File: src/rtl/butterfly_dif_pipe.sv
// Pipelined radix-2 DIF (Gentleman-Sande) butterfly: a_o = a+b, b_o = (a-b)*tw.
// Three register stages that all advance together under one global stall.
module butterfly_dif_pipe #(
    parameter int unsigned DATA_WIDTH = 16,
    parameter int unsigned FRAC_BITS  = 15
) (
    input  logic                  clk_i,
    input  logic                  rst_i,
    input  logic                  in_valid_i,
    output logic                  in_ready_o,
    input  logic [DATA_WIDTH-1:0] a_re_i,
    input  logic [DATA_WIDTH-1:0] a_im_i,
    input  logic [DATA_WIDTH-1:0] b_re_i,
    input  logic [DATA_WIDTH-1:0] b_im_i,
    input  logic [FRAC_BITS:0]    tw_re_i,
    input  logic [FRAC_BITS:0]    tw_im_i,
    input  logic                  inv_i,
    input  logic                  scale_i,
    output logic                  out_valid_o,
    input  logic                  out_ready_i,
    output logic [DATA_WIDTH:0]   a_re_o,
    output logic [DATA_WIDTH:0]   a_im_o,
    output logic [DATA_WIDTH:0]   b_re_o,
    output logic [DATA_WIDTH:0]   b_im_o,
    output logic                  ovf_o
);

    localparam int unsigned AW = DATA_WIDTH + 1;  // sum/diff/output width
    localparam int unsigned EW = AW + 1;          // a_o rounding headroom
    localparam int unsigned TW = FRAC_BITS + 2;   // twiddle width after optional negation
    localparam int unsigned PW = AW + TW;         // full product width
    localparam int unsigned RW = PW + 2;          // combine + rounding headroom

    localparam logic signed [RW-1:0] RND_HALF = RW'(1) <<< (FRAC_BITS - 1);
    localparam logic signed [RW-1:0] SAT_MAX  = RW'((1 << (AW - 1)) - 1);
    localparam logic signed [RW-1:0] SAT_MIN  = -SAT_MAX - RW'(1);

    logic adv;

    // Stage 1 registers
    logic                 s1_valid_q, s1_valid_d;
    logic signed [AW-1:0] s1_sum_re_q, s1_sum_re_d;
    logic signed [AW-1:0] s1_sum_im_q, s1_sum_im_d;
    logic signed [AW-1:0] s1_diff_re_q, s1_diff_re_d;
    logic signed [AW-1:0] s1_diff_im_q, s1_diff_im_d;
    logic signed [TW-1:0] s1_tw_re_q, s1_tw_re_d;
    logic signed [TW-1:0] s1_tw_im_q, s1_tw_im_d;
    logic                 s1_scale_q, s1_scale_d;

    // Stage 2 registers
    logic                 s2_valid_q, s2_valid_d;
    logic signed [AW-1:0] s2_sum_re_q, s2_sum_re_d;
    logic signed [AW-1:0] s2_sum_im_q, s2_sum_im_d;
    logic signed [PW-1:0] s2_rr_q, s2_rr_d;
    logic signed [PW-1:0] s2_ii_q, s2_ii_d;
    logic signed [PW-1:0] s2_ri_q, s2_ri_d;
    logic signed [PW-1:0] s2_ir_q, s2_ir_d;
    logic                 s2_scale_q, s2_scale_d;

    // Stage 3 (output) registers
    logic                 s3_valid_q, s3_valid_d;
    logic signed [AW-1:0] s3_a_re_q, s3_a_re_d;
    logic signed [AW-1:0] s3_a_im_q, s3_a_im_d;
    logic signed [AW-1:0] s3_b_re_q, s3_b_re_d;
    logic signed [AW-1:0] s3_b_im_q, s3_b_im_d;
    logic                 s3_ovf_q, s3_ovf_d;

    // Stage 1 combinational
    logic signed [TW-1:0] tw_im_ext;

    // Stage 3 combinational
    logic signed [RW-1:0] re_full, im_full;
    logic signed [RW-1:0] re_biased, im_biased;
    logic signed [RW-1:0] re_rnd, im_rnd;
    logic signed [RW-1:0] bias;
    logic signed [AW-1:0] re_sat, im_sat;
    logic                 re_ovf, im_ovf;
    logic signed [EW-1:0] a_re_ext, a_im_ext;
    logic signed [AW-1:0] a_re_half, a_im_half;

    assign adv        = !s3_valid_q || out_ready_i;
    assign in_ready_o = adv;

    always_comb begin
        s1_valid_d   = s1_valid_q;
        s1_sum_re_d  = s1_sum_re_q;
        s1_sum_im_d  = s1_sum_im_q;
        s1_diff_re_d = s1_diff_re_q;
        s1_diff_im_d = s1_diff_im_q;
        s1_tw_re_d   = s1_tw_re_q;
        s1_tw_im_d   = s1_tw_im_q;
        s1_scale_d   = s1_scale_q;
        // Extra bit so conjugating -1.0 yields an exact +1.0
        tw_im_ext    = TW'($signed(tw_im_i));
        if (adv) begin
            s1_valid_d = in_valid_i;
            if (in_valid_i) begin
                s1_sum_re_d  = AW'($signed(a_re_i)) + AW'($signed(b_re_i));
                s1_sum_im_d  = AW'($signed(a_im_i)) + AW'($signed(b_im_i));
                s1_diff_re_d = AW'($signed(a_re_i)) - AW'($signed(b_re_i));
                s1_diff_im_d = AW'($signed(a_im_i)) - AW'($signed(b_im_i));
                s1_tw_re_d   = TW'($signed(tw_re_i));
                s1_tw_im_d   = inv_i ? -tw_im_ext : tw_im_ext;
                s1_scale_d   = scale_i;
            end
        end
    end

    always_comb begin
        s2_valid_d  = s2_valid_q;
        s2_sum_re_d = s2_sum_re_q;
        s2_sum_im_d = s2_sum_im_q;
        s2_rr_d     = s2_rr_q;
        s2_ii_d     = s2_ii_q;
        s2_ri_d     = s2_ri_q;
        s2_ir_d     = s2_ir_q;
        s2_scale_d  = s2_scale_q;
        if (adv) begin
            s2_valid_d = s1_valid_q;
            if (s1_valid_q) begin
                s2_sum_re_d = s1_sum_re_q;
                s2_sum_im_d = s1_sum_im_q;
                s2_rr_d     = PW'(s1_diff_re_q) * PW'(s1_tw_re_q);
                s2_ii_d     = PW'(s1_diff_im_q) * PW'(s1_tw_im_q);
                s2_ri_d     = PW'(s1_diff_re_q) * PW'(s1_tw_im_q);
                s2_ir_d     = PW'(s1_diff_im_q) * PW'(s1_tw_re_q);
                s2_scale_d  = s1_scale_q;
            end
        end
    end

    always_comb begin
        re_full   = RW'(s2_rr_q) - RW'(s2_ii_q);
        im_full   = RW'(s2_ri_q) + RW'(s2_ir_q);
        bias      = s2_scale_q ? (RND_HALF <<< 1) : RND_HALF;
        re_biased = re_full + bias;
        im_biased = im_full + bias;
        re_rnd    = s2_scale_q ? (re_biased >>> (FRAC_BITS + 1)) : (re_biased >>> FRAC_BITS);
        im_rnd    = s2_scale_q ? (im_biased >>> (FRAC_BITS + 1)) : (im_biased >>> FRAC_BITS);

        re_ovf = 1'b0;
        re_sat = AW'(re_rnd);
        if (re_rnd > SAT_MAX) begin
            re_ovf = 1'b1;
            re_sat = AW'(SAT_MAX);
        end else if (re_rnd < SAT_MIN) begin
            re_ovf = 1'b1;
            re_sat = AW'(SAT_MIN);
        end

        im_ovf = 1'b0;
        im_sat = AW'(im_rnd);
        if (im_rnd > SAT_MAX) begin
            im_ovf = 1'b1;
            im_sat = AW'(SAT_MAX);
        end else if (im_rnd < SAT_MIN) begin
            im_ovf = 1'b1;
            im_sat = AW'(SAT_MIN);
        end

        // Sum path has one spare bit, so halving can never overflow
        a_re_ext  = EW'(s2_sum_re_q) + EW'(1);
        a_im_ext  = EW'(s2_sum_im_q) + EW'(1);
        a_re_half = AW'(a_re_ext >>> 1);
        a_im_half = AW'(a_im_ext >>> 1);
    end

    always_comb begin
        s3_valid_d = s3_valid_q;
        s3_a_re_d  = s3_a_re_q;
        s3_a_im_d  = s3_a_im_q;
        s3_b_re_d  = s3_b_re_q;
        s3_b_im_d  = s3_b_im_q;
        s3_ovf_d   = s3_ovf_q;
        if (adv) begin
            s3_valid_d = s2_valid_q;
            if (s2_valid_q) begin
                s3_a_re_d = s2_scale_q ? a_re_half : s2_sum_re_q;
                s3_a_im_d = s2_scale_q ? a_im_half : s2_sum_im_q;
                s3_b_re_d = re_sat;
                s3_b_im_d = im_sat;
                s3_ovf_d  = re_ovf || im_ovf;
            end
        end
    end

    always_ff @(posedge clk_i or posedge rst_i) begin
        if (rst_i) begin
            s1_valid_q   <= 1'b0;
            s1_sum_re_q  <= '0;
            s1_sum_im_q  <= '0;
            s1_diff_re_q <= '0;
            s1_diff_im_q <= '0;
            s1_tw_re_q   <= '0;
            s1_tw_im_q   <= '0;
            s1_scale_q   <= 1'b0;
            s2_valid_q   <= 1'b0;
            s2_sum_re_q  <= '0;
            s2_sum_im_q  <= '0;
            s2_rr_q      <= '0;
            s2_ii_q      <= '0;
            s2_ri_q      <= '0;
            s2_ir_q      <= '0;
            s2_scale_q   <= 1'b0;
            s3_valid_q   <= 1'b0;
            s3_a_re_q    <= '0;
            s3_a_im_q    <= '0;
            s3_b_re_q    <= '0;
            s3_b_im_q    <= '0;
            s3_ovf_q     <= 1'b0;
        end else begin
            s1_valid_q   <= s1_valid_d;
            s1_sum_re_q  <= s1_sum_re_d;
            s1_sum_im_q  <= s1_sum_im_d;
            s1_diff_re_q <= s1_diff_re_d;
            s1_diff_im_q <= s1_diff_im_d;
            s1_tw_re_q   <= s1_tw_re_d;
            s1_tw_im_q   <= s1_tw_im_d;
            s1_scale_q   <= s1_scale_d;
            s2_valid_q   <= s2_valid_d;
            s2_sum_re_q  <= s2_sum_re_d;
            s2_sum_im_q  <= s2_sum_im_d;
            s2_rr_q      <= s2_rr_d;
            s2_ii_q      <= s2_ii_d;
            s2_ri_q      <= s2_ri_d;
            s2_ir_q      <= s2_ir_d;
            s2_scale_q   <= s2_scale_d;
            s3_valid_q   <= s3_valid_d;
            s3_a_re_q    <= s3_a_re_d;
            s3_a_im_q    <= s3_a_im_d;
            s3_b_re_q    <= s3_b_re_d;
            s3_b_im_q    <= s3_b_im_d;
            s3_ovf_q     <= s3_ovf_d;
        end
    end

    assign out_valid_o = s3_valid_q;
    assign a_re_o      = s3_a_re_q;
    assign a_im_o      = s3_a_im_q;
    assign b_re_o      = s3_b_re_q;
    assign b_im_o      = s3_b_im_q;
    assign ovf_o       = s3_ovf_q;

endmodule

File: config.mk
export PLATFORM = ihp-sg13g2
export DESIGN_NAME = butterfly_dif_pipe
export DESIGN_NICKNAME = d
export VERILOG_FILES = /design/src/rtl/butterfly_dif_pipe.sv
export SDC_FILE = /design/constraint.sdc
export NUM_CORES = 2
export LEC_CHECK = 0
export BUFFER_PORTS_ARGS = -buffer_cell sg13g2_buf_2
export CAP_MARGIN = 15
export CORE_ASPECT_RATIO = 0.5
export CORE_MARGIN = 24
export CORE_UTILIZATION = 47
export CTS_BUF_LIST = sg13g2_buf_2 sg13g2_buf_4 sg13g2_buf_8
export CTS_CLUSTER_SIZE = 7
export DETAILED_ROUTE_END_ITERATION = 8
export PLACE_DENSITY = 0.65
export SLEW_MARGIN = 20
export SYNTH_ARGS = -nofsm -noshare
export SYNTH_HDL_FRONTEND = slang
export SYNTH_SLANG_ARGS = --single-unit
File: constraint.sdc
create_clock -name clk_i -period 11.4 [get_ports clk_i]
set_clock_uncertainty 0.15 [all_clocks]
set_input_delay 2.28 -clock clk_i [delete_from_list [all_inputs] [get_ports clk_i]]
set_output_delay 2.28 -clock clk_i [all_outputs]
set_load 0.01 [all_outputs]
# Word level (Yosys, flattened, before mapping)
# Cells that the tools add are included.
# Widths: inputs -> output; s select.
# word_totals
word_cells,61
output_inout_bits,71
input_bits,102
register_bits,343
# classes
add_sub_neg,11
magnitude_cmp,4
n_mul,4
muxes,14
n_reduce_logical,6
# ops
op,count
$mux 17,7
$add 35x17->36,2
$mul 17x17->34,2
$mul 17x16->33,2
$gt 21x17->1 const B,2
$lt 21x17->1 const B,2
$mux 20,2
$add 17x2->18 const B,2
$add 34x33->35,1
$sub 33x34->35,1
$add 16x16->17,2
$sub 16x16->17,2
$neg 16->17,1
$mux 16,1
$reduce_and 2->1,3
$mux 1,4
$logic_or 1x1->1,2
$logic_not 1->1,1

# Depth between registers and ports, before layout
# logic_depth
ltp_word,7
ltp_mapped,44
depth_no_buf,33

# Least setup slack after synthesis
# OpenSTA, ideal clock, no wires.
# synth_timing
path_kind,input to register
from,input port a_re_i[1]
to,register s1_sum_re_q[16]
arrival_ns,5.603
t_required_ns,11.131
setup_slack_ns,5.527
setup_ns,0.119
n_path_buf,4
cell_stages,37
cell_sequence,buf_1 > nor2_1 > o21ai_1 > a21oi_1 > nor2_1 > a21oi_1 > nor2_1 > a21o_1 > o21ai_1 > buf_1 > inv_1 > a21oi_1 > a21oi_1 > a21o_1 > o21ai_1 > buf_1 > inv_1 > a21oi_1 > a21oi_1 > a21o_1 > o21ai_1 > nand2_1 > a21o_1 > buf_1 > a21o_1 > o21ai_1 > a21o_1 > o21ai_1 > a21o_1 > o21ai_1 > a21o_1 > o21ai_1 > a21o_1 > o21ai_1 > a21oi_1 > nor3_1 > a21o_1
# synth_between
elab_chain_cells,1
# synth_lines
item,line,rtl
"start, declared",11,"input logic [DATA_WIDTH-1:0] a_re_i,"
$add 16x16->17,98,s1_sum_re_d = AW'($signed(a_re_i)) + AW'($signed(b_re_i));
"end signal, assigned",213,s1_sum_re_q <= s1_sum_re_d;
"end, declared",42,"logic signed [AW-1:0] s1_sum_re_q, s1_sum_re_d;"
# Every way passes these cells.
# A chain may end at the register's enable or synchronous reset.

# Final worst setup path
# layout_timing
from,register s1_diff_im_q[1]
to,register s2_ir_q[31]
# layout_between
elab_chain_cells,1
# layout_lines
item,line,rtl
"start, declared",45,"logic signed [AW-1:0] s1_diff_im_q, s1_diff_im_d;"
"start signal, assigned",216,s1_diff_im_q <= s1_diff_im_d;
$mul 17x16->33,126,s2_ir_d = PW'(s1_diff_im_q) * PW'(s1_tw_re_q);
"end signal, assigned",226,s2_ir_q <= s2_ir_d;
"end, declared",57,"logic signed [PW-1:0] s2_ir_q, s2_ir_d;"
# Every way passes these cells.

==> results.txt <==
* Result of the run: finished, final reports clean
- Multi-input gate area in the final layout: 0.104 mm2
* Final weighted congestion in routability-driven placement: 0.514
- Dominant cell type by count on the critical path: xnor2_1
- Io pins: ~170
* Max-fanout violation count: 0
* Via count normalized by instance count: 6.25
- Metal3 wire length: 161000 um
- Die Span X: 807 um
- Post-synth design cell area: 0.135 mm2
- Total global-route track usage: 0.114
- Slowest-stage cell, CP: dfrbpq_1
- The final-report hold violation count came to 0.
- For this block, the routed nets add up to 321000 um of wire.
- In this run the tightest slew margin relative to its limit is 0.677.
* Startpoint of the most critical register-to-register path: s1_diff_im_q[1]$_DFFE_PP0P_
- Entering global routing, the biggest net connects 9 pins.
- After filler insertion, the fill cell instance count of the layout stands at 18100.
- Required time at the endpoint of the critical path: 11.49 ns
- For this run, the register share of the synthesized area comes to 0.124.
- Post-CTS setup buffer count: 0
- Remaining routing DRC violations: 0
- Latest clock arrival within the worst-skew pair: 0.40 ns
* Avg WL per Cell: 27.3 um
- Setup total negative slack on the finished layout was measured at 0 ns.
- Fraction of layout cells with a size suffix above 1: 0.0240
- Area share of the leading cell type in the synthesized netlist: 0.203
- Across all hold checks on the routed design, the worst slack comes to around 0.13 ns.
- After synthesis, the netlist uses 39 different library cells.
- The die covers approximately 0.34 mm2.
- When the netlist entered floorplanning its net count stood at 12200.
- Worst reg2reg path endpoint: s2_ir_q[31]$_DFFE_PP0P_
- Worst-margin pin slew: between 0.8 and 0.9 ns
- For this run, the top clock speed supported by timing is between 100 and 150 MHz.
- Max-Cap Viols: 0
- Count of antenna-violating nets left after detailed routing: 0
- CP endpoint: s2_ir_q[31]$_DFFE_PP0P_
- By startpoint and endpoint, the worst setup path is classified as register to register.
- Well tap count: 0
- Total Metal4 wirelength after detailed routing: 14300 um
- Area taken by flip-flops and latches: 0.0167 mm2
* Final min period: 6.73 ns
- Summed over all nets, the half-perimeter wirelength after detailed placement is around 270000 um.
* DRC marker count from the first detailed-route iteration: approximately 4000
- The worst setup path is launched from a register.
- Number of iterations in the first detailed-routing pass: 5
* Register-to-register path setup slack: ~4.7 ns
* First element of the critical path: s1_diff_im_q[1]$_DFFE_PP0P_
* Metal2 WL: 143000 um
- Global-route wire length before repair: approximately 480000 um
- Synthesis inferred 341 register bits.
* Overall overflow remaining after global route: 0
- H-tree Lvls: 3
- Setup repair after global routing left no endpoint under its margin.
* Starting density of the core: 0.477
* Synthesis Warnings: 1
- The floorplan has around 100 rows.
- In this run the tool buffered the top-level ports with roughly 170 buffer cells.
- By area the synthesized netlist is led by xnor2_1, dfrbpq_1, nand2_1, o21ai_1, xor2_1.
- Net count of the finished layout: around 12000
- TritonCTS clock tree: built
- Setup violators final: 0
- After clock tree synthesis, the flow added hold-fix buffers numbering 0.
- The floorplan step defined a core boundary enclosing 0.284 mm2.
- Class of the tightest hold or removal check: register to register
- Critical path fanouts, max: 8
- Dividing the final minimum period by the clock period gives 0.590.
* Chip height: 427 um
- Cell type contributing the most total cell area after synthesis: xnor2_1
- PostCTS Resize Cnt: 0
- Average size of a mapped cell: 11.2 um2
* Root Driver: buf_8
- The repair_antennas step left the layout with diodes totalling 0.
- Critical Path Sink Type: register
* Routed via count: 73400
- Clock-pin slew was measured on the worst setup and hold paths at 0.03 ns.
- Antenna violations before repair: 1
- Measured in cells, the most critical reg-to-reg path has a length of 40.
- In this design, the stage delay of the slowest critical-path cell is 0.29 ns.
* Synthesized instance count: 12100
- Vias in the first global route: between 70000 and 80000
- Critical path data arrival time: 6.82 ns
* Number of buffers created by CTS: 59
- Among all flip-flop cells after synthesis, the most frequent one is dfrbpq_1.
* Number of max-slew violations in the final report: 0
- Clock buffer depth: 3
- CTS sink count: 341
- Relative area change from synthesis to final layout: -3.37%
## synth_stat cells (all sizes together), types with 241 or more instances
master / n
xnor2: 1887
or2: 289
o21ai: 1395
nor2: 885
nand2b: 320
inv: 312
a21oi: 694
dfrbpq: 341
xor2: 649
and2: 364
a21o: 241
buf: 1382
nand2: 2184
## critical path, delay by kind of cell, from the launching register on
kind,cells,cell delay [ns]
compound gates,18,2.36
xor+xnor,9,1.36
buf+inv,8,1.58
flops,1,0.29
simple gates,5,0.84
## layer usage
| layer | part of all wire | GRT usage |
|---|---|---|
| Metal2 | 0.45 | 0.240 |
| Metal3 | 0.50 | 0.214 |
| Metal4 | 0.045 | 0.00321 |
| Metal5 | 0.0050 | 0.00177 |
## final cells by class
cell class,instances,share of cell area
timing repair buffer,925,0.0538
clock buffer,65,0.0117
sequential,341,0.128
inverter,312,0.0130
clock inverter,6,0.000292
multi-input combinational,10100,0.793
## worst min-delay path by stage
stage                        endpoint              startpoint  cells past startpoint  slack, ns
2_1_floorplan  s2_rr_q[1]$_DFFE_PP0P_  s2_rr_q[1]$_DFFE_PP0P_                      2       0.11
3_3_place_gp   a_im_o[13]$_DFFE_PP0P_  a_im_o[13]$_DFFE_PP0P_                      2       0.12
3_5_place_dp    a_im_o[3]$_DFFE_PP0P_   a_im_o[3]$_DFFE_PP0P_                      2       0.13
4_1_cts         a_im_o[3]$_DFFE_PP0P_   a_im_o[3]$_DFFE_PP0P_                      2       0.14
5_1_grt         a_re_o[6]$_DFFE_PP0P_   a_re_o[6]$_DFFE_PP0P_                      2       0.15
6_report       s2_scale_q$_DFFE_PP0P_  s1_scale_q$_DFFE_PP0P_                      2       0.13
## metrics by stage
step	instances	setup slack (ns)	instance area (um2)	utilization
6_report	11700	4.67	131000	0.460
5_1_grt	11700	4.22	131000	0.460
4_1_cts	11700	4.81	131000	0.460
3_5_place_dp	11700	4.81	129000	0.455
3_3_place_gp	11700	4.89	129000	0.455
2_1_floorplan	12100	3.02	135000	-
## placed cells by master (no fill, tap or decap), types with 208 or more instances in the layout
cell type / netlist / final
buf_1: 1024 / 753
nand2_1: 2171 / 2171
nand2b_1: 320 / 320
a22oi_1: 208 / 208
xor2_1: 649 / 649
nor2b_1: 217 / 217
and2_1: 363 / 363
inv_1: 311 / 314
nor2_1: 880 / 880
dfrbpq_1: 341 / 341
a21oi_1: 678 / 678
or2_1: 288 / 288
o21ai_1: 1395 / 1395
xnor2_1: 1887 / 1887
a21o_1: 241 / 241
## registers in the layout, summed over array words and instances (netlist names), 16 cells and up
name          count
a_im_o           17
a_re_o           17
b_im_o           17
b_re_o           17
s1_diff_im_q     16
s1_diff_re_q     16
s1_sum_im_q      17
s1_sum_re_q      17
s1_tw_im_q       17
s1_tw_re_q       16
s2_ii_q          34
s2_ir_q          33
s2_ri_q          34
s2_rr_q          33
s2_sum_im_q      17
s2_sum_re_q      17
## cells by family after synthesis
logic type | Yosys count | synth area share
mux | 142 | 0.0191
xor+xnor | 2536 | 0.272
compound gates | 2613 | 0.188
buf+inv | 1694 | 0.110
flops | 341 | 0.124
simple gates | 4801 | 0.287
Power is not shown: default switching activity piles up to over one toggle a cycle in this logic, so the estimate is an artifact.
